==> config.mk <==
export PLATFORM = asap7
export DESIGN_NAME = ram_responder
export DESIGN_NICKNAME = d
export VERILOG_FILES = /design/src/rtl/ram_pkg.sv /design/src/rtl/ram_lane_ctl.sv /design/src/rtl/ram_responder.sv
export SDC_FILE = /design/constraint.sdc
export NUM_CORES = 2
export LEC_CHECK = 0
export BUFFER_PORTS_ARGS = -buffer_cell BUFx3_ASAP7_75t_R
export CAP_MARGIN = 20
export CORE_ASPECT_RATIO = 0.8
export CORE_UTILIZATION = 35
export CORNER = WC
export DETAILED_ROUTE_END_ITERATION = 10
export PLACE_DENSITY = 0.59
export SETUP_SLACK_MARGIN = 2.0
export SYNTH_ARGS = -nofsm -noshare
export SYNTH_HDL_FRONTEND = slang
export SYNTH_HIERARCHICAL = 1
export SYNTH_MINIMUM_KEEP_SIZE = 0
export SYNTH_SLANG_ARGS = --single-unit
==> constraint.sdc <==
# times in ps, capacitances in fF
create_clock -name CLK -period 1560 [get_ports CLK]
set_input_delay 234 -clock CLK [delete_from_list [all_inputs] [get_ports CLK]]
set_output_delay 234 -clock CLK [all_outputs]
set_load 0.5 [all_outputs]
==> src/rtl/ram_pkg.sv <==
// Shared encodings, FSM state codes and request record for the MFA/MFC RAM responder.
package ram_pkg;

    localparam logic [1:0] TYPE_BYTE = 2'b00;
    localparam logic [1:0] TYPE_HALF = 2'b01;
    localparam logic [1:0] TYPE_WORD = 2'b10;

    localparam logic [1:0] IDLE = 2'd0;
    localparam logic [1:0] WAIT = 2'd1;
    localparam logic [1:0] DONE = 2'd2;

    localparam int CNT_W     = 4;
    localparam int NUM_LANES = 4;

    typedef struct packed {
        logic        rw;
        logic [1:0]  typ;
        logic [31:0] data;
    } ram_req_t;

    // Low address bits after forcing natural alignment; reserved type behaves as word.
    function automatic logic [1:0] align_lo(input logic [1:0] typ, input logic [1:0] lo);
        case (typ)
            TYPE_BYTE: align_lo = lo;
            TYPE_HALF: align_lo = {lo[1], 1'b0};
            default:   align_lo = 2'b00;
        endcase
    endfunction

endpackage

==> src/rtl/ram_lane_ctl.sv <==
// Byte-lane steering for a big-endian word: lane k is byte offset k, held in bits 31-8k..24-8k.
module ram_lane_ctl
    import ram_pkg::*;
(
    input  logic [1:0]                  typ,
    input  logic [1:0]                  offs,
    input  logic [31:0]                 wdata,
    input  logic [NUM_LANES-1:0][7:0]   rword,
    output logic [NUM_LANES-1:0]        be,
    output logic [NUM_LANES-1:0][7:0]   wlane,
    output logic [31:0]                 rdata
);

    for (genvar k = 0; k < NUM_LANES; k++) begin : g_lane
        localparam logic [1:0] K = 2'(k);
        assign be[k] = (typ == TYPE_BYTE) ? (offs == K) :
                       (typ == TYPE_HALF) ? (offs[1] == K[1]) : 1'b1;
        // Narrow writes come from the low bits of DataIn; a halfword's even lane takes the MSB.
        assign wlane[k] = (typ == TYPE_BYTE) ? wdata[7:0] :
                          (typ == TYPE_HALF) ? (K[0] ? wdata[7:0] : wdata[15:8]) :
                                               wdata[8*(NUM_LANES-1-k) +: 8];
    end

    always_comb begin
        rdata = 32'h0;
        case (typ)
            TYPE_BYTE: rdata = {24'h0, rword[offs]};
            TYPE_HALF: rdata = {16'h0, rword[{offs[1], 1'b0}], rword[{offs[1], 1'b1}]};
            default:   rdata = {rword[0], rword[1], rword[2], rword[3]};
        endcase
    end

endmodule

==> src/rtl/ram_responder.sv <==
// Memory-side MFA/MFC responder: latches a request, waits WAIT_STATES cycles, then performs
// a big-endian byte/halfword/word access and holds MFC until MFA is withdrawn.
module ram_responder
    import ram_pkg::*;
#(
    parameter int ADDR_WIDTH  = 8,
    parameter int WAIT_STATES = 2
) (
    input  logic                  CLK,
    input  logic                  Reset,
    input  logic                  MFA,
    input  logic                  RW,
    input  logic [1:0]            Type,
    input  logic [ADDR_WIDTH-1:0] Address,
    input  logic [31:0]           DataIn,
    output logic [31:0]           DataOut,
    output logic                  MFC
);

    logic [7:0] Mem [0:2**ADDR_WIDTH-1];

    logic [1:0]                 state;
    logic [CNT_W-1:0]           cnt;
    ram_req_t                   req;
    logic [ADDR_WIDTH-1:0]      addr_q;
    logic                       access;
    logic [NUM_LANES-1:0][7:0]  rword;
    logic [NUM_LANES-1:0]       be;
    logic [NUM_LANES-1:0][7:0]  wlane;
    logic [31:0]                rdata;

    assign access = (state == WAIT) && (cnt == '0);

    for (genvar k = 0; k < NUM_LANES; k++) begin : g_rd
        assign rword[k] = Mem[{addr_q[ADDR_WIDTH-1:2], 2'(k)}];
    end

    ram_lane_ctl u_lane (
        .typ   (req.typ),
        .offs  (addr_q[1:0]),
        .wdata (req.data),
        .rword (rword),
        .be    (be),
        .wlane (wlane),
        .rdata (rdata)
    );

    always_ff @(posedge CLK) begin
        if (Reset) begin
            state   <= IDLE;
            cnt     <= '0;
            MFC     <= 1'b0;
            DataOut <= 32'h0;
            req     <= '0;
            addr_q  <= '0;
        end else begin
            case (state)
                IDLE: if (MFA) begin
                    req    <= '{rw: RW, typ: Type, data: DataIn};
                    addr_q <= {Address[ADDR_WIDTH-1:2], align_lo(Type, Address[1:0])};
                    cnt    <= CNT_W'(WAIT_STATES);
                    state  <= WAIT;
                end
                // The access completes even if MFA has already gone away; DONE then drops MFC next edge.
                WAIT: if (cnt != '0) begin
                    cnt <= cnt - CNT_W'(1);
                end else begin
                    MFC   <= 1'b1;
                    state <= DONE;
                    if (!req.rw) DataOut <= rdata;
                end
                DONE: if (!MFA) begin
                    MFC   <= 1'b0;
                    state <= IDLE;
                end
                default: state <= IDLE;
            endcase
        end
    end

    // No reset on the array: contents survive Reset, but a pending write is squashed.
    always_ff @(posedge CLK) begin
        if (!Reset && access && req.rw) begin
            for (int k = 0; k < NUM_LANES; k++) begin
                if (be[k]) Mem[{addr_q[ADDR_WIDTH-1:2], 2'(k)}] <= wlane[k];
            end
        end
    end

endmodule
==> results.cfg <==
[status]
status = complete, but fails checks
failed_checks = max-slew violations

[yosys]
dominantRegCellSynth = DFFHQNx1
avgSynthCellArea_um2 = 0.128
yosys_warnings = 33
synthesis.nets = 11700
yosysMostFrequentCell = AO21x1
synth_top_area_cell = DFFHQNx1
synth_common_cells = 2,300 x AO21x1, 2,136 x DFFHQNx1, 2,055 x NOR2x1
synthCells = 11600
synth_top_cell_area_share_pct = 41.8
synth-seq-cells = 2136
synth.yosys.seq_area_share_pct = 41.8
synthTopCellsByArea = DFFHQNx1 42%, AO21x1 14%, NOR2x1 12%
syn_area_mm2 = 0.00149
async_reset_ff_share_pct = 0
synth_cell_type_count = 35

[sta]
period_minus_slack_ps = 1092
setup-violations-final = 0
tightest_slew_ps = 325
rsz0062_at_grt = false
finalMaxSlewViolations = 17
relSlewSlack_pct = -1.52
hold_viol_final = 0
fmax_ghz = 0.916
setup-tns-final_ps = 0
final.setup_skew_ps = 20.8
fin_crit_sh_pct = 70.0

[clock_tree]
cts_buffers = 107
cts_tree = built
postCtsHoldBufs = 0
cts_num_sinks = 2136
clkTransAtPathRegs_ps = 25
root_buffer = BUFx16f
clk_latency_ps = 156
cts_setup_buffers = 0
cts_max_path_buffers = 3
cts-resized-gates = 0
htreeDepth = 3

[detailed_routing]
vias = 98700
routed_wirelength_um = 37100
ant_nets = 0
drc = 0
avgViaCountPerCell = 8.69
firstDrtPassIters = 6
drt_iter0_drc = 2281
wl_per_cell_um = 3.26

[die]
ios = 79
dieWidth_um = 74.9
die_h_um = 60.4
initial_core_util_pct = 35.2
core_mm2 = 0.00423
die-area_mm2 = 0.00452
rows = 215

[critical_path]
path_cells = BUFx6f -> BUFx5 -> BUFx5 -> NAND2x1 -> OA211x2 -> OA21x2 -> OR4x1 -> AO33x2 -> OR3x1 -> AO222x2 -> OA211x2
worstSetupEndpointType = flip-flop
critical_path_peak_fanout = 67
cp.required_ps = 1698
slowest_delay_ps = 173
worstSetupStartpointType = flip-flop
path_buf_inv = 3
critPathArrivalTime_ps = 1230
critPathTopFamily = buffers and inverters
crit_type = flip-flop to flip-flop
cp_slowest_cell = DFFHQNx3

[global_routing]
grt_max_degree = 81
overflow = 0
first_global_vias = 79900
grt_util_all_layers_pct = 9.39
grt_pass1_wl_um = 52300

[cells_and_area]
syn_to_final_growth_pct = -2.40
fin_nets = 10700
fillCellCount = 19200
seq_area_um2 = 623
drive_gt1_share_pct = 18.0
multi_input_area_um2 = 696
final_core_util_pct = 34.4
n_antenna_cell = 0

[job]
maxCapViolations = 0

[power_and_ir_drop]
power.density_mw_per_mm2 = 1960
leakagePower_nw = 18200
peakVddDrop_uv = 1230

[placement]
port_buffers = 78
hpwl_um = 22500
gp_congestion = 0.571

[min_path]
hold_path.class = flip-flop to flip-flop
[flip-flops by register name (all words and copies together), names as in the netlist, named ones only]
name	count
Mem	2048
req	35
DataOut	32
addr_q	8
cnt	4
state	2
MFC	1
[cell families after synthesis]
logic type / share of synthesized area [%]
DFF: 41.8
buffers and inverters: 11.5
AOI/OAI and AO/OA: 23.9
and+or+nand+nor: 22.8
[worst min-delay path, stage by stage, from the launching register on]
cell and delay [ps]:
DFFHQNx1 83, OR4x1 29, INVx1 10
[layer usage]
metal	routed length [um]	share of wire [%]	global-route usage [%]	up-vias
M3	16300	44	17.4	5375
M6	0	0	0	0
M5	442	1.2	0.834	2
M2	16700	45	25.6	56500
M1	-	-	-	36500
M7	0	0	0	-
M4	3670	9.9	2.13	341
[where the power goes]
part | switching, W | total [W] | internal [W]
Combinational | 0.000246 | 0.000408 | 0.000152
Clock | 0.000453 | 0.00112 | 0.000662
Sequential | 0.0000156 | 0.00133 | 0.00131
Total | 0.000714 | 0.00286 | 0.00212
[layout make-up]
cell class	instances	area share, %
multi-input combinational	7389	47.9
inverter	771	2.36
tap	647	1.30
clock inverter	28	0.206
sequential	2136	42.8
clock buffer	165	4.00
timing repair buffer	227	1.43
[per-stage QoR]
| step | setup slack [ps] | power (W) | area, um^2 | cells | hold WS, ps |
|---|---|---|---|---|---|
| floorplan | 869 | 0.00170 | 1490 | 11600 | 92.2 |
| global placement | 519 | 0.00178 | 1390 | 11200 | 97.7 |
| detailed placement | 517 | 0.00178 | 1390 | 11200 | 98.5 |
| CTS | 501 | 0.00286 | 1450 | 11400 | 68.2 |
| global route | 455 | 0.00291 | 1450 | 11400 | 89.8 |
| finish | 468 | 0.00286 | 1450 | 11400 | 100 |
[worst paths after layout]
path	start	end	slack (ps)	cells past startpoint
worst max-delay path	flip-flop	DataOut[5]$_SDFFE_PP0P_	468	11
worst max register to register	flip-flop	DataOut[5]$_SDFFE_PP0P_	468	11
worst min register to register	cnt[3]$_SDFFE_PP0P_	cnt[3]$_SDFFE_PP0P_	100	2
worst min-delay path	cnt[3]$_SDFFE_PP0P_	cnt[3]$_SDFFE_PP0P_	100	2
[layout by cell type, fill, tap and decap left out, types with 15 or more instances in the layout]
master	instances
AND2x2	219
AND3x1	308
AO21x1	2276
AO21x2	24
AO33x2	38
AOI211x1	120
AOI21x1	23
BUFx2	74
BUFx24	119
BUFx3	118
BUFx4f	18
BUFx5	36
DFFHQNx1	2131
INVx1	756
INVx3	23
NAND2x1	823
NOR2x1	2055
OA211x2	911
OA21x2	75
OA33x2	19
OAI21x1	15
OR2x2	180
OR3x1	49
OR4x1	176
OR5x1	16
Note: power is estimated with default switching activity, not from simulation.
